The PDK used here is IHP SG13G2 with a modified .lib file: the timing, capacitance and power values were changed, while the .lef, .gds and wire RC files are unchanged. All results below are for the modified .lib, and differ from what the original PDK gives.

### src/rtl/seg_msg_pkg.sv
// Shared types for the 7-segment message scroller.
// Holds the glyph alphabet, the calculator state codes and the message table
// (length and glyph lookup) used by the scroller datapath.
package seg_msg_pkg;

    localparam int unsigned MAX_MSG_LEN = 16;
    localparam int unsigned STATE_W     = 3;
    localparam int unsigned SEG_W       = 7;
    // Wide enough for lengths 0..16 and ring positions up to 16+5.
    localparam int unsigned LEN_W       = 5;

    localparam logic [STATE_W-1:0] ST_INP  = 3'b000;
    localparam logic [STATE_W-1:0] ST_INP1 = 3'b001;
    localparam logic [STATE_W-1:0] ST_MODE = 3'b010;
    localparam logic [STATE_W-1:0] ST_INP2 = 3'b011;
    localparam logic [STATE_W-1:0] ST_OUT  = 3'b100;
    localparam logic [STATE_W-1:0] ST_ERR  = 3'b101;

    typedef enum logic [4:0] {
        GL_BLANK,
        GL_0, GL_1, GL_2, GL_3, GL_4, GL_5, GL_6, GL_7, GL_8, GL_9,
        GL_A, GL_C, GL_E, GL_I, GL_N, GL_O, GL_P, GL_R, GL_S, GL_T,
        GL_U, GL_D, GL_Y, GL_L
    } glyph_t;

    // Number of glyphs in the message for a given state/mode.
    function automatic logic [LEN_W-1:0] msg_length(input logic [STATE_W-1:0] st,
                                                     input logic cm);
        logic [LEN_W-1:0] len;
        len = '0;
        case (st)
            ST_INP:  len = LEN_W'(3);
            ST_INP1: len = LEN_W'(4);
            ST_MODE: len = cm ? LEN_W'(5) : LEN_W'(4);
            ST_INP2: len = LEN_W'(4);
            ST_OUT:  len = LEN_W'(3);
            ST_ERR:  len = LEN_W'(5);
            default: len = '0;
        endcase
        return len;
    endfunction

    // Glyph at position idx of the message; blank beyond the message.
    function automatic glyph_t msg_glyph(input logic [STATE_W-1:0] st,
                                         input logic cm,
                                         input logic [LEN_W-1:0] idx);
        glyph_t g;
        g = GL_BLANK;
        case (st)
            ST_INP, ST_INP1, ST_INP2: begin
                case (idx)
                    LEN_W'(0): g = GL_I;
                    LEN_W'(1): g = GL_N;
                    LEN_W'(2): g = GL_P;
                    LEN_W'(3): g = (st == ST_INP1) ? GL_1 : (st == ST_INP2) ? GL_2 : GL_BLANK;
                    default:   g = GL_BLANK;
                endcase
            end
            ST_MODE: begin
                case (idx)
                    LEN_W'(0): g = cm ? GL_S : GL_C;
                    LEN_W'(1): g = cm ? GL_C : GL_U;
                    LEN_W'(2): g = cm ? GL_I : GL_S;
                    LEN_W'(3): g = cm ? GL_N : GL_T;
                    LEN_W'(4): g = cm ? GL_T : GL_BLANK;
                    default:   g = GL_BLANK;
                endcase
            end
            ST_OUT: begin
                case (idx)
                    LEN_W'(0): g = GL_O;
                    LEN_W'(1): g = GL_U;
                    LEN_W'(2): g = GL_T;
                    default:   g = GL_BLANK;
                endcase
            end
            ST_ERR: begin
                case (idx)
                    LEN_W'(0): g = GL_E;
                    LEN_W'(1): g = GL_R;
                    LEN_W'(2): g = GL_R;
                    LEN_W'(3): g = GL_O;
                    LEN_W'(4): g = GL_R;
                    default:   g = GL_BLANK;
                endcase
            end
            default: g = GL_BLANK;
        endcase
        return g;
    endfunction

endpackage

### src/rtl/seg_msg_scroller_if.sv
// Bus between the calculator FSM (master) and the message scroller (slave).
//   state, calcmod     : calculator state code and calc mode
//   scroll_en, blink_en: display mode controls
//   display_seg        : active-low {g..a} per digit, leftmost digit in MSBs
//   msg_done           : one-cycle pulse on scroll wrap
interface seg_msg_scroller_if
    import seg_msg_pkg::*;
#(
    parameter int unsigned NUM_DIGITS = 4
);
    localparam int unsigned DISP_W = SEG_W * NUM_DIGITS;

    logic [STATE_W-1:0] state;
    logic               calcmod;
    logic               scroll_en;
    logic               blink_en;
    logic [DISP_W-1:0]  display_seg;
    logic               msg_done;

    modport master (
        output state, calcmod, scroll_en, blink_en,
        input  display_seg, msg_done
    );

    modport slave (
        input  state, calcmod, scroll_en, blink_en,
        output display_seg, msg_done
    );
endinterface

### src/rtl/seg_msg_scroller_glyph_rom.sv
// Glyph to active-low 7-segment pattern {g,f,e,d,c,b,a}.
//   glyph : glyph code
//   seg_c : combinational segment pattern (1 = segment off)
module seg_glyph_rom
    import seg_msg_pkg::*;
(
    input  glyph_t             glyph,
    output logic [SEG_W-1:0]   seg_c
);
    always_comb begin
        seg_c = 7'b1111111;
        case (glyph)
            GL_0:    seg_c = 7'b1000000;
            GL_1:    seg_c = 7'b1111001;
            GL_2:    seg_c = 7'b0100100;
            GL_3:    seg_c = 7'b0110000;
            GL_4:    seg_c = 7'b0011001;
            GL_5:    seg_c = 7'b0010010;
            GL_6:    seg_c = 7'b0000010;
            GL_7:    seg_c = 7'b1111000;
            GL_8:    seg_c = 7'b0000000;
            GL_9:    seg_c = 7'b0010000;
            GL_A:    seg_c = 7'b0001000;
            GL_C:    seg_c = 7'b1000110;
            GL_E:    seg_c = 7'b0000110;
            // Same pattern as the legacy decoder, which drew 'i' like '1'.
            GL_I:    seg_c = 7'b1111001;
            GL_N:    seg_c = 7'b0101011;
            GL_O:    seg_c = 7'b1000000;
            GL_P:    seg_c = 7'b0001100;
            GL_R:    seg_c = 7'b0101111;
            GL_S:    seg_c = 7'b0010010;
            GL_T:    seg_c = 7'b0000111;
            GL_U:    seg_c = 7'b1100011;
            GL_D:    seg_c = 7'b0100001;
            GL_Y:    seg_c = 7'b0010001;
            GL_L:    seg_c = 7'b1000111;
            default: seg_c = 7'b1111111;
        endcase
    end
endmodule

### src/rtl/seg_msg_scroller.sv
// Registered state-to-message display driver for the calculator HEX digits.
// Short messages are shown left-aligned; longer ones scroll left through a
// ring of the message plus one blank, one step per TICK_DIV clocks. An
// optional blink blanks the display on alternate BLINK_DIV-cycle phases.
//   clk, rst_n : clock, asynchronous active-low reset
//   bus        : slave side of seg_msg_scroller_if (inputs state, calcmod,
//                scroll_en, blink_en; outputs display_seg, msg_done)
module seg_msg_scroller
    import seg_msg_pkg::*;
#(
    parameter int unsigned NUM_DIGITS = 4,
    parameter int unsigned MSG_LEN    = 8,
    parameter int unsigned TICK_DIV   = 12500000,
    parameter int unsigned BLINK_DIV  = 25000000
)(
    input  logic                clk,
    input  logic                rst_n,
    seg_msg_scroller_if.slave   bus
);
    localparam int unsigned DISP_W  = SEG_W * NUM_DIGITS;
    localparam int unsigned TICK_W  = $clog2(TICK_DIV);
    localparam int unsigned BLINK_W = $clog2(BLINK_DIV);
    localparam int unsigned KEY_W   = STATE_W + 1;

    logic [KEY_W-1:0]   prev_key;
    logic               prev_scroll;
    logic [LEN_W-1:0]   offset;
    logic [TICK_W-1:0]  tick_cnt;
    logic [BLINK_W-1:0] blink_cnt;
    logic               blink_ph;

    logic [KEY_W-1:0]   key_c;
    logic [LEN_W-1:0]   raw_len_c;
    logic [LEN_W-1:0]   msg_len_c;
    logic               scrolling_c;
    logic               changed_c;
    logic [LEN_W-1:0]   offset_nxt_c;
    logic [TICK_W-1:0]  tick_nxt_c;
    logic               wrap_c;
    logic [BLINK_W-1:0] blink_cnt_nxt_c;
    logic               blink_ph_nxt_c;
    logic [DISP_W-1:0]  digits_c;
    logic [DISP_W-1:0]  display_nxt_c;

    // Message length, capped to the configured maximum.
    always_comb begin
        key_c       = {bus.state, bus.calcmod};
        raw_len_c   = msg_length(bus.state, bus.calcmod);
        msg_len_c   = (raw_len_c > LEN_W'(MSG_LEN)) ? LEN_W'(MSG_LEN) : raw_len_c;
        scrolling_c = bus.scroll_en && (msg_len_c > LEN_W'(NUM_DIGITS));
        changed_c   = (key_c != prev_key) || (bus.scroll_en != prev_scroll);
    end

    // Scroll offset and tick; an input change restarts the message and wins over a tick.
    always_comb begin
        offset_nxt_c = offset;
        tick_nxt_c   = tick_cnt;
        wrap_c       = 1'b0;
        if (changed_c || !scrolling_c) begin
            offset_nxt_c = '0;
            tick_nxt_c   = '0;
        end else if (tick_cnt == TICK_W'(TICK_DIV - 1)) begin
            tick_nxt_c = '0;
            // Ring period is len+1, so the last offset equals len.
            if (offset == msg_len_c) begin
                offset_nxt_c = '0;
                wrap_c       = 1'b1;
            end else begin
                offset_nxt_c = offset + LEN_W'(1);
            end
        end else begin
            tick_nxt_c = tick_cnt + TICK_W'(1);
        end
    end

    // Free-running blink divider.
    always_comb begin
        blink_cnt_nxt_c = blink_cnt + BLINK_W'(1);
        blink_ph_nxt_c  = blink_ph;
        if (blink_cnt == BLINK_W'(BLINK_DIV - 1)) begin
            blink_cnt_nxt_c = '0;
            blink_ph_nxt_c  = ~blink_ph;
        end
    end

    // Per-digit ring lookup, using the offset being registered this cycle.
    for (genvar d = 0; d < NUM_DIGITS; d++) begin : g_digit
        logic [LEN_W-1:0] pos_c;
        glyph_t           glyph_c;
        logic [SEG_W-1:0] seg_c;

        always_comb begin
            pos_c = offset_nxt_c + LEN_W'(d);
            // offset < period and d < len when scrolling, so one subtract suffices.
            if (scrolling_c && (pos_c > msg_len_c)) begin
                pos_c = pos_c - (msg_len_c + LEN_W'(1));
            end
            glyph_c = (pos_c < msg_len_c) ? msg_glyph(bus.state, bus.calcmod, pos_c) : GL_BLANK;
        end

        seg_glyph_rom u_rom (
            .glyph (glyph_c),
            .seg_c (seg_c)
        );

        assign digits_c[DISP_W - SEG_W*(d+1) +: SEG_W] = seg_c;
    end

    always_comb begin
        display_nxt_c = (bus.blink_en && blink_ph_nxt_c) ? '1 : digits_c;
    end

    // State and output registers.
    always_ff @(posedge clk or negedge rst_n) begin
        if (!rst_n) begin
            prev_key        <= '0;
            prev_scroll     <= 1'b0;
            offset          <= '0;
            tick_cnt        <= '0;
            blink_cnt       <= '0;
            blink_ph        <= 1'b0;
            bus.display_seg <= '1;
            bus.msg_done    <= 1'b0;
        end else begin
            prev_key        <= key_c;
            prev_scroll     <= bus.scroll_en;
            offset          <= offset_nxt_c;
            tick_cnt        <= tick_nxt_c;
            blink_cnt       <= blink_cnt_nxt_c;
            blink_ph        <= blink_ph_nxt_c;
            bus.display_seg <= display_nxt_c;
            bus.msg_done    <= wrap_c;
        end
    end
endmodule

### src/flat_wrapper.sv
// flat-port wrapper written by rule: the top's interface ports become plain ports
module seg_msg_scroller_flat import seg_msg_pkg::*;
#(
    parameter int unsigned NUM_DIGITS = 4,
    parameter int unsigned MSG_LEN    = 8,
    parameter int unsigned TICK_DIV   = 12500000,
    parameter int unsigned BLINK_DIV  = 25000000
)
  (clk, rst_n, bus_state, bus_calcmod, bus_scroll_en, bus_blink_en, bus_display_seg, bus_msg_done);
  seg_msg_scroller_if #(.NUM_DIGITS(NUM_DIGITS)) bus_i ();
  input  logic clk;
  input  logic rst_n;
  input wire logic [$bits(bus_i.state)-1:0] bus_state;
  input wire logic [$bits(bus_i.calcmod)-1:0] bus_calcmod;
  input wire logic [$bits(bus_i.scroll_en)-1:0] bus_scroll_en;
  input wire logic [$bits(bus_i.blink_en)-1:0] bus_blink_en;
  output wire logic [$bits(bus_i.display_seg)-1:0] bus_display_seg;
  output wire logic [$bits(bus_i.msg_done)-1:0] bus_msg_done;
  assign bus_i.state = bus_state;
  assign bus_i.calcmod = bus_calcmod;
  assign bus_i.scroll_en = bus_scroll_en;
  assign bus_i.blink_en = bus_blink_en;
  assign bus_display_seg = bus_i.display_seg;
  assign bus_msg_done = bus_i.msg_done;
  seg_msg_scroller #(.NUM_DIGITS(NUM_DIGITS), .MSG_LEN(MSG_LEN), .TICK_DIV(TICK_DIV), .BLINK_DIV(BLINK_DIV)) u_core (.clk(clk), .rst_n(rst_n), .bus(bus_i));
endmodule
### config.mk
export PLATFORM = ihp-sg13g2
export DESIGN_NAME = seg_msg_scroller_flat
export DESIGN_NICKNAME = d
export VERILOG_FILES = /design/src/rtl/seg_msg_pkg.sv /design/src/rtl/seg_msg_scroller_if.sv /design/src/rtl/seg_msg_scroller_glyph_rom.sv /design/src/rtl/seg_msg_scroller.sv /design/src/flat_wrapper.sv
export SDC_FILE = /design/constraint.sdc
export NUM_CORES = 1
export LEC_CHECK = 0
export BUFFER_PORTS_ARGS = -buffer_cell sg13g2_buf_2
export CAP_MARGIN = 20
export CELL_PAD_IN_SITES_DETAIL_PLACEMENT = 0
export CELL_PAD_IN_SITES_GLOBAL_PLACEMENT = 1
export CORE_UTILIZATION = 45
export CTS_CLUSTER_SIZE = 7
export DETAILED_ROUTE_END_ITERATION = 10
export LIB_FILES = /design/modified/sg13g2_stdcell_typ_1p20V_25C.lib
export PLACE_DENSITY = 0.76
export SKIP_LAST_GASP = 1
export SLEW_MARGIN = 10
export SYNTH_ARGS = -nofsm -noshare
export SYNTH_HDL_FRONTEND = slang
export SYNTH_SLANG_ARGS = --single-unit
### constraint.sdc
create_clock -name clk -period 2.7 [get_ports clk]
set_input_delay 0.27 -clock clk [delete_from_list [all_inputs] [get_ports clk]]
set_output_delay 0.27 -clock clk [all_outputs]
set_load 0.05 [all_outputs]
### ihp-sg13g2_excerpts/config.mk
# Excerpt of ihp-sg13g2/config.mk
# The design's config.mk overrides what is set with ?=.
export DONT_USE_CELLS += \
sg13g2_lgcp_1 \
sg13g2_sighold \
sg13g2_slgcp_1 \
sg13g2_dfrbp_2
export MIN_ROUTING_LAYER    ?= Metal2
export MAX_ROUTING_LAYER    ?= Metal5
### ihp-sg13g2_excerpts/tech.lef
# Excerpt of ihp-sg13g2/lef/sg13g2_tech.lef
LAYER Metal1
  TYPE ROUTING ;
  DIRECTION HORIZONTAL ;
  PITCH 0.42 ;
  WIDTH 0.16 ;
END Metal1
LAYER Metal2
  TYPE ROUTING ;
  DIRECTION VERTICAL ;
  PITCH 0.48 ;
  WIDTH 0.20 ;
END Metal2
LAYER Metal3
  TYPE ROUTING ;
  DIRECTION HORIZONTAL ;
  PITCH 0.42 ;
  WIDTH 0.20 ;
END Metal3
LAYER Metal4
  TYPE ROUTING ;
  DIRECTION VERTICAL ;
  PITCH 0.48 ;
  WIDTH 0.20 ;
END Metal4
LAYER Metal5
  TYPE ROUTING ;
  DIRECTION HORIZONTAL ;
  PITCH 0.42 ;
  WIDTH 0.20 ;
END Metal5
# Excerpt of ihp-sg13g2/lef/sg13g2_stdcell.lef
SITE CoreSite
  CLASS CORE ;
  SIZE 0.48 BY 3.78 ;
END CoreSite
### ihp-sg13g2_excerpts/setRC.tcl
# Excerpt of ihp-sg13g2/setRC.tcl
# Resistance in kohm and capacitance in pF, per um of wire. Final timing uses extracted values instead.
set_layer_rc -layer Metal2 -resistance 2.53519E-03 -capacitance 1.69121E-04
set_layer_rc -layer Metal3 -resistance 1.54329E-03 -capacitance 1.82832E-04
set_layer_rc -layer Metal4 -resistance 6.31424E-04 -capacitance 1.66454E-04
set_layer_rc -layer Metal5 -resistance 6.84051E-04 -capacitance 8.57431E-05
set_wire_rc -signal -resistance 2.07259E-03 -capacitance 1.73072E-04
set_wire_rc -clock -resistance 2.48603E-03 -capacitance 1.44812E-04
### ihp-sg13g2_excerpts/modified/cells.lib
/* Modified .lib (not the original IHP SG13G2 values) */
/* Excerpt of the modified library that the flow read. It holds, for a selection of cell families,
   the type with the most instances after synthesis of the first run. Some cells of the worst setup
   path after synthesis of the first run are included. Some of that path's arcs have their delay
   table, with only the index points near the path's slews and loads. Of an arc's conditions, only
   those that set its delay on the path are kept. The other tables are samples, cut to their first
   index points. Everything else is left out. */
/* /design/modified/sg13g2_stdcell_typ_1p20V_25C.lib (modified) */
library (sg13g2_stdcell_typ_1p20V_25C) {
  delay_model : table_lookup;
  capacitive_load_unit (1,pf);
  leakage_power_unit : "1pW";
  time_unit : "1ns";
  voltage_unit : "1V";
  nom_voltage : 1.2;
  power_lut_template (POWER_7x7ds1) {
    variable_1 : input_transition_time;
    variable_2 : total_output_net_capacitance;
  }
  lu_table_template (TIMING_DELAY_7x7ds1) {
    variable_1 : input_net_transition;
    variable_2 : total_output_net_capacitance;
  }
  power_lut_template (passive_POWER_7x1ds1) {
    variable_1 : input_transition_time;
  }
  cell (sg13g2_a21oi_1) {
    area : 9.072;
    cell_leakage_power : 160.268;
    pin (Y) {
      direction : "output";
      function : "!((A1*A2)+B1)";
      max_capacitance : 0.3;
    }
    pin (A1) {
      direction : "input";
      capacitance : 0.00325503;
      rise_capacitance : 0.00322479;
      fall_capacitance : 0.00328527;
    }
    pin (A2) {
      direction : "input";
      capacitance : 0.00329345;
      rise_capacitance : 0.00334349;
      fall_capacitance : 0.00324341;
    }
    pin (B1) {
      direction : "input";
      capacitance : 0.00310855;
      rise_capacitance : 0.0031847;
      fall_capacitance : 0.00303241;
    }
  }
  cell (sg13g2_a221oi_1) {
    area : 14.5152;
    pin (Y) {
      direction : "output";
      function : "!((A1*A2)+(B1*B2)+C1)";
      max_capacitance : 0.3;
      timing () {
        related_pin : "A2";
        timing_sense : negative_unate;
        timing_type : combinational;
        when : "(A1 * !B1 * !B2 * !C1)";
        cell_fall (TIMING_DELAY_7x7ds1) {
          index_1 ("0.174, 0.3294, 0.6408");
          index_2 ("0.001, 0.0234");
          values ( \
            "0.0941422, 0.189903", \
            "0.124115, 0.237085", \
            "0.166939, 0.312362" \
          );
        }
      }
    }
    pin (A1) {
      direction : "input";
      capacitance : 0.00320387;
      rise_capacitance : 0.00317655;
      fall_capacitance : 0.0032312;
    }
    pin (A2) {
      direction : "input";
      capacitance : 0.00324267;
      rise_capacitance : 0.00329482;
      fall_capacitance : 0.00319053;
    }
    pin (B1) {
      direction : "input";
      capacitance : 0.00315849;
      rise_capacitance : 0.00314951;
      fall_capacitance : 0.00316748;
    }
    pin (B2) {
      direction : "input";
      capacitance : 0.00326224;
      rise_capacitance : 0.00333207;
      fall_capacitance : 0.00319242;
    }
    pin (C1) {
      direction : "input";
      capacitance : 0.00308437;
      rise_capacitance : 0.00316804;
      fall_capacitance : 0.0030007;
    }
  }
  cell (sg13g2_and2_1) {
    area : 9.072;
    cell_leakage_power : 148.619;
    pin (X) {
      direction : "output";
      function : "(A*B)";
      max_capacitance : 0.3;
      timing () {
        related_pin : "A";
        timing_sense : positive_unate;
        timing_type : combinational;
        cell_rise (TIMING_DELAY_7x7ds1) {
          index_1 ("0.0186, 0.0966, 0.174");
          index_2 ("0.001, 0.0234");
          values ( \
            "0.053701, 0.109416", \
            "0.0797746, 0.136278", \
            "0.0968849, 0.154058" \
          );
        }
      }
    }
    pin (A) {
      direction : "input";
      capacitance : 0.00330533;
      rise_capacitance : 0.00330768;
      fall_capacitance : 0.00330296;
    }
    pin (B) {
      direction : "input";
      capacitance : 0.00329696;
      rise_capacitance : 0.00336635;
      fall_capacitance : 0.00322756;
    }
  }
  cell (sg13g2_buf_1) {
    area : 7.2576;
    cell_leakage_power : 113.627;
    pin (X) {
      direction : "output";
      function : "A";
      max_capacitance : 0.3;
      timing () {
        related_pin : "A";
        timing_sense : positive_unate;
        timing_type : combinational;
        cell_fall (TIMING_DELAY_7x7ds1) {
          index_1 ("0.0186, 0.0966");
          index_2 ("0.001, 0.0234, 0.039");
          values ( \
            "0.0516443, 0.105733, 0.139919", \
            "0.0837717, 0.139293, 0.173543" \
          );
        }
      }
    }
    pin (A) {
      direction : "input";
      capacitance : 0.0026708;
      rise_capacitance : 0.00270542;
      fall_capacitance : 0.00263618;
    }
  }
  cell (sg13g2_dfrbpq_1) {
    area : 48.9888;
    cell_leakage_power : 816.826;
    pin (Q) {
      direction : "output";
      function : "IQ";
      max_capacitance : 0.3;
      timing () {
        related_pin : "CLK";
        timing_sense : non_unate;
        timing_type : rising_edge;
        cell_rise (TIMING_DELAY_7x7ds1) {
          index_1 ("0.0186, 0.0966, 0.174");
          index_2 ("0.001, 0.0234");
          values ( \
            "0.12505, 0.177245", \
            "0.155106, 0.207762", \
            "0.175642, 0.2282" \
          );
        }
      }
    }
    pin (CLK) {
      direction : "input";
      capacitance : 0.00276968;
      rise_capacitance : 0.00296935;
      fall_capacitance : 0.00253673;
      internal_power () {
        rise_power (passive_POWER_7x1ds1) {
          index_1 ("0.0186, 0.0966, 0.174");
          values ( \
            "0.0119305, 0.0115133, 0.0115419" \
          );
        }
      }
    }
    pin (D) {
      direction : "input";
      capacitance : 0.00141962;
      rise_capacitance : 0.00140953;
      fall_capacitance : 0.00142972;
    }
    pin (RESET_B) {
      direction : "input";
      capacitance : 0.00508666;
      rise_capacitance : 0.00509659;
      fall_capacitance : 0.00507838;
    }
    ff (IQ,IQN) {
      clear : "RESET_B'";
      clocked_on : "CLK";
      next_state : "D";
    }
  }
  cell (sg13g2_inv_1) {
    area : 5.4432;
    cell_leakage_power : 49.1425;
    pin (Y) {
      direction : "output";
      function : "!(A)";
      max_capacitance : 0.3;
      timing () {
        related_pin : "A";
        timing_sense : negative_unate;
        timing_type : combinational;
        cell_rise (TIMING_DELAY_7x7ds1) {
          index_1 ("0.0186, 0.0966");
          index_2 ("0.001, 0.0234, 0.039");
          values ( \
            "0.0168631, 0.0696155, 0.105072", \
            "0.0326634, 0.104451, 0.14132" \
          );
        }
      }
    }
    pin (A) {
      direction : "input";
      capacitance : 0.00275275;
      rise_capacitance : 0.00280243;
      fall_capacitance : 0.00270308;
    }
  }
  cell (sg13g2_mux2_1) {
    area : 18.144;
    cell_leakage_power : 221.705;
    pin (X) {
      direction : "output";
      function : "(!S*A0)+(S*A1)";
      max_capacitance : 0.3;
      timing () {
        related_pin : "S";
        timing_sense : negative_unate;
        timing_type : combinational;
        when : "(A0 * !A1)";
        cell_fall (TIMING_DELAY_7x7ds1) {
          index_1 ("0.0186, 0.0966");
          index_2 ("0.001, 0.0234, 0.039");
          values ( \
            "0.164942, 0.243574, 0.286565", \
            "0.20467, 0.283216, 0.326353" \
          );
        }
      }
    }
    pin (A0) {
      direction : "input";
      capacitance : 0.00275274;
      rise_capacitance : 0.00279478;
      fall_capacitance : 0.0027107;
    }
    pin (A1) {
      direction : "input";
      capacitance : 0.00285576;
      rise_capacitance : 0.00289763;
      fall_capacitance : 0.0028139;
    }
    pin (S) {
      direction : "input";
      capacitance : 0.00499981;
      rise_capacitance : 0.00504562;
      fall_capacitance : 0.00495399;
    }
  }
  cell (sg13g2_nand2_1) {
    area : 7.2576;
    cell_leakage_power : 95.8698;
    pin (Y) {
      direction : "output";
      function : "!(A*B)";
      max_capacitance : 0.3;
      internal_power () {
        related_pin : "B";
        rise_power (POWER_7x7ds1) {
          index_1 ("0.0186, 0.0966, 0.174");
          index_2 ("0.001, 0.0234");
          values ( \
            "0.0013427, 0.00144426", \
            "0.0012377, 0.00135056", \
            "0.00131778, 0.00130811" \
          );
        }
      }
    }
    pin (A) {
      direction : "input";
      capacitance : 0.00337654;
      rise_capacitance : 0.00342534;
      fall_capacitance : 0.00332774;
    }
    pin (B) {
      direction : "input";
      capacitance : 0.0034844;
      rise_capacitance : 0.00362236;
      fall_capacitance : 0.00334643;
    }
  }
  cell (sg13g2_nand3_1) {
    area : 9.072;
    pin (Y) {
      direction : "output";
      function : "!(A*B*C)";
      max_capacitance : 0.3;
      timing () {
        related_pin : "A";
        timing_sense : negative_unate;
        timing_type : combinational;
        cell_fall (TIMING_DELAY_7x7ds1) {
          index_1 ("0.0966, 0.174");
          index_2 ("0.001, 0.0234, 0.039");
          values ( \
            "0.0687264, 0.21491, 0.307567", \
            "0.0847769, 0.249806, 0.344296" \
          );
        }
      }
    }
    pin (A) {
      direction : "input";
      capacitance : 0.00336933;
      rise_capacitance : 0.00341142;
      fall_capacitance : 0.00332725;
    }
    pin (B) {
      direction : "input";
      capacitance : 0.0035211;
      rise_capacitance : 0.00364444;
      fall_capacitance : 0.00339776;
    }
    pin (C) {
      direction : "input";
      capacitance : 0.00348563;
      rise_capacitance : 0.00362729;
      fall_capacitance : 0.00334397;
    }
  }
  cell (sg13g2_nor2_1) {
    area : 7.2576;
    cell_leakage_power : 106.142;
    pin (Y) {
      direction : "output";
      function : "!(A+B)";
      max_capacitance : 0.3;
      timing () {
        related_pin : "A";
        timing_sense : negative_unate;
        timing_type : combinational;
        cell_rise (TIMING_DELAY_7x7ds1) {
          index_1 ("0.0186, 0.0966");
          index_2 ("0.001, 0.0234, 0.039");
          values ( \
            "0.0314609, 0.129688, 0.197022", \
            "0.049208, 0.15303, 0.220591" \
          );
        }
      }
      internal_power () {
        related_pin : "B";
        rise_power (POWER_7x7ds1) {
          index_1 ("0.0186, 0.0966, 0.174");
          index_2 ("0.001, 0.0234, 0.039");
          values ( \
            "0.00208262, 0.00247215, 0.00247449", \
            "0.00200484, 0.002236, 0.00226911", \
            "0.00214851, 0.00221537, 0.00223312" \
          );
        }
      }
    }
    pin (A) {
      direction : "input";
      capacitance : 0.00361841;
      rise_capacitance : 0.00358449;
      fall_capacitance : 0.00365232;
    }
    pin (B) {
      direction : "input";
      capacitance : 0.00347368;
      rise_capacitance : 0.0035614;
      fall_capacitance : 0.00338595;
    }
  }
  cell (sg13g2_o21ai_1) {
    area : 9.072;
    cell_leakage_power : 126.64;
    pin (Y) {
      direction : "output";
      function : "!((A1+A2)*B1)";
      max_capacitance : 0.3;
      timing () {
        related_pin : "B1";
        timing_sense : negative_unate;
        timing_type : combinational;
        when : "(!A1 * A2)";
        cell_rise (TIMING_DELAY_7x7ds1) {
          index_1 ("0.0186, 0.0966, 0.174");
          index_2 ("0.001, 0.0234, 0.039");
          values ( \
            "0.0288324, 0.114249, 0.171766", \
            "0.0549912, 0.161982, 0.220749", \
            "0.0687635, 0.201795, 0.265376" \
          );
        }
      }
    }
    pin (A1) {
      direction : "input";
      capacitance : 0.00306811;
      rise_capacitance : 0.0031524;
      fall_capacitance : 0.00298382;
    }
    pin (A2) {
      direction : "input";
      capacitance : 0.00303995;
      rise_capacitance : 0.00321006;
      fall_capacitance : 0.00286983;
    }
    pin (B1) {
      direction : "input";
      capacitance : 0.00292076;
      rise_capacitance : 0.00300265;
      fall_capacitance : 0.00283887;
    }
  }
  cell (sg13g2_or2_1) {
    area : 9.072;
    cell_leakage_power : 105.703;
    pin (X) {
      direction : "output";
      function : "(A+B)";
      max_capacitance : 0.3;
    }
    pin (A) {
      direction : "input";
      capacitance : 0.00227125;
      rise_capacitance : 0.00226256;
      fall_capacitance : 0.00227993;
    }
    pin (B) {
      direction : "input";
      capacitance : 0.00211335;
      rise_capacitance : 0.00216104;
      fall_capacitance : 0.00206565;
    }
  }
  cell (sg13g2_or4_1) {
    area : 14.5152;
    pin (X) {
      direction : "output";
      function : "(A+B+C+D)";
      max_capacitance : 0.3;
      timing () {
        related_pin : "D";
        timing_sense : positive_unate;
        timing_type : combinational;
        cell_fall (TIMING_DELAY_7x7ds1) {
          index_1 ("0.0186, 0.0966");
          index_2 ("0.001, 0.0234, 0.039");
          values ( \
            "0.166046, 0.268378, 0.317815", \
            "0.19656, 0.299309, 0.348298" \
          );
        }
      }
    }
    pin (A) {
      direction : "input";
      capacitance : 0.00238082;
      rise_capacitance : 0.00239294;
      fall_capacitance : 0.00236871;
    }
    pin (B) {
      direction : "input";
      capacitance : 0.00229738;
      rise_capacitance : 0.00232967;
      fall_capacitance : 0.0022651;
    }
    pin (C) {
      direction : "input";
      capacitance : 0.00226724;
      rise_capacitance : 0.00231414;
      fall_capacitance : 0.00222035;
    }
    pin (D) {
      direction : "input";
      capacitance : 0.00219171;
      rise_capacitance : 0.00228764;
      fall_capacitance : 0.00209577;
    }
  }
  cell (sg13g2_xnor2_1) {
    area : 14.5152;
    cell_leakage_power : 290.203;
    pin (Y) {
      direction : "output";
      function : "!(A^B)";
      max_capacitance : 0.3;
      timing () {
        related_pin : "A";
        timing_sense : non_unate;
        timing_type : combinational;
        cell_rise (TIMING_DELAY_7x7ds1) {
          index_1 ("0.0186, 0.0966");
          index_2 ("0.001, 0.0234");
          values ( \
            "0.0685391, 0.234883", \
            "0.103242, 0.275415" \
          );
        }
      }
    }
    pin (A) {
      direction : "input";
      capacitance : 0.0053407;
      rise_capacitance : 0.00537223;
      fall_capacitance : 0.00530917;
    }
    pin (B) {
      direction : "input";
      capacitance : 0.00483389;
      rise_capacitance : 0.00485413;
      fall_capacitance : 0.00481366;
    }
  }
}
The following results are with the modified .lib, not the original.
---- Use of the excerpt's cells after synthesis of the first run ----
instances and area
  library cell      number  total area (um^2)
  dfrbpq_1          88      4311.0
  nor2_1            76      551.6
  nand2_1           70      508.0
  inv_1             49      266.7
  a21oi_1           40      362.9
  o21ai_1           34      308.4
  xnor2_1           30      435.5
  buf_1             30      217.7
  nand3_1           29      263.1
  and2_1            24      217.7
  a221oi_1          20      290.3
  or2_1             8       72.6
  mux2_1            5       90.7
  or4_1             5       72.6
  other types (16)  174     2020.8
  all cells         682     9989.6

---- Slew, load and delay along the worst setup path after synthesis of the first run ----
No wires, ideal clock.
launch
  path kind ............................... input -> register
  input arrival ........................... 0.2700 ns
arcs
  library cell  timing arc  edge in and out  slew at the input (ns)  fanout  output load (pF)  cell delay (ns)  output arrival (ns)
  buf_1         A to X      rise to rise     0.0000                  7       0.0232            0.1044           0.3744
  nand2b_1      B to Y      rise to fall     0.1005                  1       0.0030            0.0710           0.4454
  buf_2         A to X      fall to fall     0.0406                  10      0.0322            0.1112           0.5566
  o21ai_1       A1 to Y     fall to rise     0.0600                  3       0.0101            0.1609           0.7175
  nand3_1       A to Y      rise to fall     0.1565                  1       0.0026            0.0929           0.8104
  buf_1         A to X      fall to fall     0.0699                  6       0.0190            0.1170           0.9273
  buf_1         A to X      fall to fall     0.0662                  10      0.0324            0.1460           1.0733
  a221oi_1      C1 to Y     fall to rise     0.1048                  5       0.0158            0.1723           1.2457
  a221oi_1      A2 to Y     rise to fall     0.2216                  2       0.0054            0.1230           1.3686
  or4_1         D to X      fall to fall     0.0861                  1       0.0026            0.2000           1.5686
  buf_1         A to X      fall to fall     0.0484                  5       0.0162            0.1009           1.6695
  o21ai_1       B1 to Y     fall to rise     0.0580                  1       0.0032            0.0515           1.7210
  o21ai_1       A2 to Y     rise to fall     0.0814                  1       0.0030            0.0742           1.7953
  buf_2         A to X      fall to fall     0.0484                  5       0.0152            0.0922           1.8875
  nand3b_1      C to Y      fall to rise     0.0363                  3       0.0112            0.0686           1.9561
  mux2_1        S to X      rise to fall     0.0680                  1       0.0032            0.1977           2.1538
  a221oi_1      B1 to Y     fall to rise     0.0455                  1       0.0014            0.0910           2.2448
at the end point
  data arrival time ....................... 2.2448 ns
  required time ........................... 2.5927 ns
  slack ................................... 0.3479 ns

The following results are with the modified .lib, not the original.
==> out/results.ini, run 1 <==
[clocking]
numCtsBuffers=17
clockBufferDepth=2
cts.sinks=88
cts_hold_buf=0
clockRootBuffer=buf_8
clk_latency_ns=0.32
htree_levels=4
cts.clk_slew.worst_paths_ns=0.03
cts_tree=done

[global_routing]
gr-total-overflow=0
grt_pass1_wl_um=31300
grt_pass1_vias=5041
grt_max_degree=17
antenna_found_initial=0
track_usage_pct=7.97

[synthesis]
synth_top_area_share_pct=43.2
synth_area_um2=9990
ys_seq_area_share_pct=43.2
synth_nets=690
synth_area_leaders=dfrbpq_1 43%, nor2_1 5.5%, nand2_1 5.1%, xnor2_1 4.4%, xor2_1 4.4%
ys.flop_type=dfrbpq_1
ys_ff_latch=88
postSynthCellCount=682
ys_warn_count=1
syn-mean-instance-area_um2=14.6
yosysTopAreaCell=dfrbpq_1
yosysUniqueCellTypes=30

[worst_setup_path]
cp.arrival_ns=2.73
start_kind=flop
crit_required_ns=2.91
worst-setup-path-type=flop to flop
path_max_fanout=4
endpoint_kind=flop

[final_layout]
multi_input_area_um2=5090
layout.area.seq_um2=4310
nets=780
final_common_cell=dfrbpq_1
num_antenna_cells=0
drive_gt1_share_pct=8.74
final_cell_mix=88 x dfrbpq_1, 76 x nor2_1, 70 x nand2_1
nFillCells=1243
syn_to_final_growth_pct=13.8

[outcome]
violations=max-fanout violations
outcome=finished with violations

[die]
num_rows=39
fp.dieArea_um2=33900
core_um2=21900
die_w_um=184
io_pins=37
tap-cell-count=0
start_util_pct=45.7
die_h_um=184

[drt]
wl_per_cell_um=24.8
drt-initial-drc-count=363
detail-route-antenna-nets=0
drc=0
vias=5043
wirelength_um=19300
drt-pass1-iter-count=4
viasPerCell=6.48

[power_and_ir_drop]
leakage_nw=774
powerDensity_nw_per_um2=300
peakVddDrop_mv=3.62

[sta]
layout_min_cycle_time_ns=2.52
slew-limit-headroom_pct=87.0
setup_violations=0
period_share_pct=93.4
setup_slack_ns=0.178
clock.fmax_ghz=0.397
worstMarginPinSlew_ns=0.326
finalClockSkew_ns=0.00832
drv_fanout=1
holdWs_ns=0.0548
finalHoldViolCount=0
drv_slew=0

[placed_design]
dp.final_hpwl_um=15000
portBuffers=36
pre_cts_ws_ns=0.114
globalplace.congestion=0.509

[flow_run]
cap_violations=0

[min_path]
hold_class=input pin to flop

-- registers in the layout (all words and copies together) (netlist names) --
signal and flops:
u_core.offset 5, u_core.prev_scroll 1, u_core.blink_ph 1, u_core.prev_key 4, u_core.bus.msg_done 1, u_core.bus.display_seg 27, u_core.tick_cnt 24, u_core.blink_cnt 25
-- area by class of cell --
cell class              instances  area share [%]
multi-input cells             503            44.8
inverters                      49            2.35
repair buffers                113            7.98
flip-flops and latches         88            37.9
clock inverters                 8           0.383
clock buffers                  17            6.59
-- kinds of logic (layout without fill, tap and decap cells) --
group | Yosys count | after routing | synth area share, %
buffers and inverters | 91 | 187 | 5.99
and+or+nand+nor | 318 | 318 | 28.5
DFF | 88 | 88 | 43.2
muxes | 5 | 5 | 0.908
AOI/OAI and AO/OA | 120 | 120 | 12.7
xor gates and xnor gates | 60 | 60 | 8.72
-- per-stage QoR --
stage / power [mW] / util (%) / setup TNS [ns] / cells / cell area [µm²]
4_1_cts: 3.44 / 51.7 / 0 / 773 / 11300
5_1_grt: 3.51 / 52.0 / -0.0212 / 778 / 11400
6_report: 3.41 / 52.0 / 0 / 778 / 11400
2_1_floorplan: 2.15 / - / 0 / 682 / 9990
3_3_place_gp: 2.23 / 48.1 / 0 / 748 / 10500
3_5_place_dp: 2.24 / 48.1 / 0 / 748 / 10500
-- power by group --
| part | internal (mW) | switching, mW | total (mW) |
|---|---|---|---|
| combinational | 0.0730 | 0.191 | 0.264 |
| clock | 0.748 | 0.447 | 1.20 |
| sequential | 1.95 | 0.00697 | 1.95 |
| total | 2.77 | 0.644 | 3.41 |
-- cells in the mapped netlist, types with 15 or more instances --
cell and instances:
and2_1 24, nand2_1 70, nand3_1 29, a221oi_1 20, o21ai_1 34, xnor2_1 30, dfrbpq_1 88, nor3_1 18
nand2b_1 15, xor2_1 30, a21oi_1 40, buf_1 30, nor2_1 76, inv_1 49
-- per-layer routing --
| metal | routed length [µm] | part of all wire (%) | track usage (%) |
|---|---|---|---|
| Metal5 | 17 | 0.088 | 0 |
| Metal4 | 903 | 4.7 | 0.133 |
| Metal3 | 8610 | 45 | 12.6 |
| Metal2 | 9790 | 51 | 19.9 |
-- worst max-delay path, stage by stage, from the launching register on --
cell and delay, ns:
dfrbpq_1 0.18, and4_1 0.18, nand4_1 0.12, buf_2 0.12, buf_1 0.10, or4_1 0.29, nor3_1 0.13, o21ai_1 0.18
a221oi_1 0.17, or4_1 0.18, buf_1 0.13, nand2_1 0.07, o21ai_1 0.08, buf_1 0.15, o21ai_1 0.08, a221oi_1 0.21
a221oi_1 0.07
-- timing repair --
item / CTS / global route
setup buffers: 0 / 5
resized for setup: 0 / 5
endpoints found under the setup margin: 0 / 24
-- path summary, 6_finish.rpt --
| path | start | endpoint | slack, ns | cells after the start |
|---|---|---|---|---|
| hold / removal | bus_scroll_en | u_core.prev_scroll | 0.05 | 1 |
| hold reg to reg | u_core.blink_cnt[0] | u_core.blink_cnt[0] | 0.22 | 1 |
| min in group asynchronous | rst_n | u_core.bus.display_seg[19] | 0.16 | 1 |
| max in group asynchronous | rst_n | u_core.tick_cnt[16] | 1.76 | 4 |
| setup / recovery | u_core.tick_cnt[20] | u_core.bus.display_seg[10] | 0.18 | 16 |
| setup reg to reg | u_core.tick_cnt[20] | u_core.bus.display_seg[10] | 0.18 | 16 |
Power figures use the tool's default switching activity.
==> run 2: changes to the inputs <==
ABC_AREA = 1   (was unset)
PLACE_DENSITY = 0.78   (was 0.76)
The following results are with the modified .lib, not the original.
==> run 2 against run 1 <==
  * The run still ends with max-fanout violations unresolved
  * First-iteration DRC count decreased by 11%
  * Die area increased by 4.6%
  * Count of clock-buffer cells in the layout unchanged
  * Area after synthesis increased by 5.6%
  * Highest routed layer unchanged
==> out/results.ini, run 2 <==
[placed_design]
dp.final_hpwl_um=15700
portBuffers=36
globalplace.congestion=0.497
dp.cells=882

[final_layout]
final_util_pct=51.2
final_common_cell=nor2_1
largest_register_ffs=27
nets=910
top_regs=u_core.bus.display_seg (27), u_core.blink_cnt (25), u_core.tick_cnt (24)
num_antenna_cells=0
syn_to_final_growth_pct=12.0
nFillCells=1430
fin_cells=908
regMostFlops=u_core.bus.display_seg
final_cell_mix=207 x nor2_1, 145 x inv_1, 88 x dfrbpq_1
drive_gt1_share_pct=18.9

[sta]
setup_tns_ns=0
period_share_pct=90.5
finalHoldViolCount=0
drv_fanout=1
drv_slew=0
clock.fmax_ghz=0.409
worstMarginPinSlew_ns=0.391
holdWs_ns=0.0450
finalClockSkew_ns=0.0300
setup_violations=0
rsz0062_at_grt=false
layout_min_cycle_time_ns=2.44
slew-limit-headroom_pct=84.4

[worst_setup_path]
cp.depth=28
path_max_fanout=6
ff2ff_setup_slack_ns=0.26
startpoint=u_core.tick_cnt[19]
critPathMaxStageDelay_ns=0.20
ff2ff_path_depth=28
path_common_cell=nor2b_2
cp.arrival_ns=2.68
r2r_start=u_core.tick_cnt[19]
cp_num_buf_inv=6
cp-endpoint=u_core.bus.display_seg[10]
worst-setup-path-type=flop to flop
crit_required_ns=2.94
crit_slowest_cell=nor4_1
endpoint_kind=flop
crit_family=simple AND/OR/NAND/NOR gates
r2r-end=u_core.bus.display_seg[10]
start_kind=flop

[global_routing]
antenna_found_initial=0
gr-total-overflow=0
grt_pass1_vias=5320
track_usage_pct=7.66
grt_max_degree=17
grt_pass1_wl_um=32000

[drt]
drt-pass1-iter-count=4
drt-initial-drc-count=323
detail-route-antenna-nets=0
viasPerCell=5.75
wl_metal3_um=8340
wl_per_cell_um=21.3
drc=0
wl_metal4_um=516
wl_metal2_um=10500
vias=5218
wirelength_um=19300

[synthesis]
syn-mean-instance-area_um2=12.8
synth_area_um2=10600
ys_seq_area_share_pct=40.9
synth_most_common_cell=nor2_1
yosysUniqueCellTypes=32
synth_common_cells=207 x nor2_1, 137 x inv_1, 88 x dfrbpq_1, 78 x nor3_1, 60 x nand2_1
synth_nets=832
ys_warn_count=1
synth_top_area_share_pct=40.9
yosysTopAreaCell=dfrbpq_1
ys_ff_latch=88
synth_area_leaders=dfrbpq_1 41%, nor2_1 14%, inv_1 7.1%, nor3_1 6.7%, nand2_1 4.1%
postSynthCellCount=824
ys.flop_type=dfrbpq_1

[clocking]
clockRootBuffer=buf_8
clockBufferDepth=2
cts_tree=done
clk_latency_ns=0.33
cts.sinks=88
htree_levels=4
cts.clk_slew.worst_paths_ns=0.03
numCtsBuffers=17

[die]
num_rows=40
core_um2=23100
tap-cell-count=0
start_util_pct=45.7
fp.dieArea_um2=35400
die_h_um=188
die_w_um=188
io_pins=37

[min_path]
hold_class=input pin to flop

[outcome]
outcome=finished with violations
violations=max-fanout violations

[power_and_ir_drop]
powerDensity_nw_per_um2=292
peakVddDrop_mv=3.68
leakage_nw=806

[flow_run]
cap_violations=0

run 2: area by class of cell:
cell class              count  area [µm²]  share of cell area, %
clock buffers              17         749                   6.34
clock inverters             8        43.5                  0.369
inverters                 157         909                   7.69
multi-input cells         569        5230                   44.2
flip-flops and latches     88        4310                   36.5
repair buffers             69         575                   4.87
run 2: layer usage:
layer	vias to the layer above	global-route usage, %	share of wire, %
Metal1	2809	-	-
Metal2	2315	19.9	54
Metal3	92	11.7	43
Metal4	2	0	2.7
Metal5	-	0	0.031
run 2: logic make-up after synthesis:
logic type      share of synthesized area, %
buf+inv                                 9.70
simple gates                            41.5
compound gates                          5.64
flops                                   40.9
xor+xnor                                2.34
run 2: report_power, final:
part	total (mW)	internal [mW]	switching (mW)
clock	1.19	0.750	0.439
sequential	1.96	1.95	0.00808
combinational	0.301	0.0813	0.219
total	3.45	2.78	0.667
run 2: worst min path at each step:
stage / start / to / slack [ns] / cells past startpoint
after detailed placement: u_core.blink_cnt[0] / u_core.blink_cnt[0] / 0.21 / 1
after floorplan: u_core.blink_cnt[0] / u_core.blink_cnt[0] / 0.20 / 1
after global placement: u_core.blink_cnt[0] / u_core.blink_cnt[0] / 0.20 / 1
after global routing: bus_scroll_en / u_core.prev_scroll / 0.04 / 1
final: bus_scroll_en / u_core.prev_scroll / 0.04 / 1
after CTS: bus_scroll_en / u_core.prev_scroll / 0.02 / 1
run 2: metrics by stage:
step	instance area (µm²)	setup slack [ns]	power, mW
floorplan	10600	0.537	2.19
global placement	11000	0.237	2.28
detailed placement	11000	0.194	2.28
CTS	11800	0.264	3.48
global route	11800	0.0549	3.57
finish	11800	0.258	3.45
run 2: repair_timing:
action	CTS	global route
hold buffers	0	1
endpoints found under the hold margin	0	1
gates resized for setup	0	1
setup buffers	0	0
setup endpoints to repair	0	1
==> run 3: changes to the inputs <==
PLACE_DENSITY = unset   (was 0.78)
PLACE_DENSITY_LB_ADDON = 0.08   (was unset)
The following results are with the modified .lib, not the original.
==> run 3 against run 2 <==
  * The flow still finishes with violations (max-fanout violations)
  * Sequential cell count did not move
  * Non-clock buffer count fell by 3
  * Critical path depth fell by 4
  * Largest power group unchanged
  * Register-to-register slack barely moved
  * Sequential share of layout area rose by 0.079 points
==> out/results.ini, run 3 (same netlist as run 2, synthesis figures left out) <==
[clocking]
cts_setup_buffers=0
clockBufferDepth=2
cts.sinks=88
clockRootBuffer=buf_8
numCtsBuffers=17
htree_levels=4
cts_tree=done
clk_latency_ns=0.33
cts.clk_slew.worst_paths_ns=0.03

[worst_setup_path]
critPathMaxStageDelay_ns=0.20
path_cells=nand2_1 -> nor2_2 -> inv_1 -> nor3_1 -> nand2_2 -> nor4_2 -> nor2_1 -> inv_1 -> nand2_1 -> inv_4 -> nand2_1 -> nor2_1 -> nor2_1 -> nor2_1 -> nand2_2 -> nand2_1 -> nand3_1 -> nor2_2 -> nor3_2 -> inv_1 -> nand2_2 -> nor2b_2 -> nor2b_2 -> nor3_2
crit_required_ns=2.94
endpoint_kind=flop
worst-setup-path-type=flop to flop
startpoint=u_core.tick_cnt[21]
start_kind=flop
cp.arrival_ns=2.69
r2r-end=u_core.bus.display_seg[10]
crit_slowest_cell=nand3_1
ff2ff_setup_slack_ns=0.25
ff2ff_path_depth=24
cp-endpoint=u_core.bus.display_seg[10]
path_max_fanout=7
r2r_start=u_core.tick_cnt[21]

[power_and_ir_drop]
sw_frac_of_total_pct=19.3
comb_power_share_pct=8.7
peakVddDrop_mv=7.06
leakage_nw=815
intPower_mw=2.78
clkPwrFrac_pct=34.5
powerDensity_nw_per_um2=292
p_seq_share_pct=56.8
p_sw_mw=0.666

[global_routing]
metal2_usage_pct=19.1
grt_pass1_vias=5321
metal3_usage_pct=12.3
grt_max_degree=17
antenna_found_initial=0
grt_busiest_layer=Metal2
grt_util_metal4_pct=0.163
gr-total-overflow=0
track_usage_pct=7.69
grt_pass1_wl_um=32100

[die]
core_um2=23100
tap-cell-count=0
start_util_pct=45.7
die_w_um=188
fp.dieArea_um2=35400
io_pins=37
die_h_um=188
num_rows=40

[drt]
wirelength_um=19200
vias=5231
drt-initial-drc-count=302
viasPerCell=5.78
wl_per_cell_um=21.2
drt-pass1-iter-count=4
drc=0
detail-route-antenna-nets=0

[final_layout]
largest_register_ffs=27
nFillCells=1381
regMostFlops=u_core.bus.display_seg
syn_to_final_growth_pct=11.7
final_common_cell=nor2_1
final_cell_mix=207 x nor2_1, 145 x inv_1, 88 x dfrbpq_1
nets=907
top_regs=u_core.bus.display_seg (27), u_core.blink_cnt (25), u_core.tick_cnt (24)
num_antenna_cells=0
drive_gt1_share_pct=19.1

[outcome]
violations=max-fanout violations
outcome=finished with violations

[placed_design]
globalplace.congestion=0.500
dp.final_hpwl_um=15600
portBuffers=36
pre_cts_ws_ns=0.0901

[sta]
setup_slack_ns=0.249
drv_slew=0
holdWs_ns=0.0514
drv_fanout=1
slew-limit-headroom_pct=87.5
period_share_pct=90.8
clock.fmax_ghz=0.408
setup_tns_ns=0
worstMarginPinSlew_ns=0.315
layout_min_cycle_time_ns=2.45
finalHoldViolCount=0
finalClockSkew_ns=0.0257
setup_violations=0
rsz0062_at_grt=false

[min_path]
hold_class=input pin to flop

[flow_run]
cap_violations=0

run 3: per-layer routing:
| layer | vias to the layer above | wire length (µm) |
|---|---|---|
| Metal2 | 2342 | 10200 |
| Metal3 | 91 | 8490 |
| Metal5 | - | 0 |
| Metal1 | 2798 | - |
| Metal4 | 0 | 532 |
run 3: how the worst min path moves through the flow:
| stage | slack, ns | end | startpoint | cells after the start |
|---|---|---|---|---|
| after global routing | 0.01 | u_core.bus.display_seg[16] | bus_blink_en | 2 |
| after detailed placement | 0.21 | u_core.blink_cnt[0] | u_core.blink_cnt[0] | 1 |
| after floorplan | 0.20 | u_core.blink_cnt[0] | u_core.blink_cnt[0] | 1 |
| after global placement | 0.20 | u_core.blink_cnt[0] | u_core.blink_cnt[0] | 1 |
| final | 0.05 | u_core.prev_scroll | bus_scroll_en | 1 |
| after CTS | 0.04 | u_core.prev_scroll | bus_scroll_en | 1 |
run 3: final cells by class:
cell class,count,area [µm²],area share (%)
clock buffers,17,749,6.36
flip-flops and latches,88,4310,36.6
clock inverters,8,43.5,0.369
multi-input cells,569,5230,44.4
repair buffers,66,546,4.63
inverters,157,909,7.71
run 3: repair_timing:
item,4_1_cts,5_1_grt
endpoints found under the setup margin,0,13
hold buffers,0,0
resized for setup,0,1
run 3: worst max-delay path, delay by kind of cell, from the launching register on:
kind	cells	cell delay [ns]
buf+inv	4	0.22
simple gates	20	1.97
flops	1	0.16
run 3: metrics by stage:
step                      power, mW  instances  instance area (µm²)  utilization (%)
final                          3.45        905                11800             51.1
after global routing           3.56        905                11800             51.1
after CTS                      3.48        905                11800             51.0
after detailed placement       2.28        880                11000             47.6
after global placement         2.28        880                11000             47.6
after floorplan                2.19        824                10600                -
run 3: power by group through the flow:
stage / combinational [mW] / clock [mW] / sequential, mW
2_1_floorplan: 0.216 / 0 / 1.97
3_3_place_gp: 0.301 / 0 / 1.98
3_5_place_dp: 0.303 / 0 / 1.98
4_1_cts: 0.304 / 1.22 / 1.96
5_1_grt: 0.328 / 1.27 / 1.96
6_report: 0.300 / 1.19 / 1.96
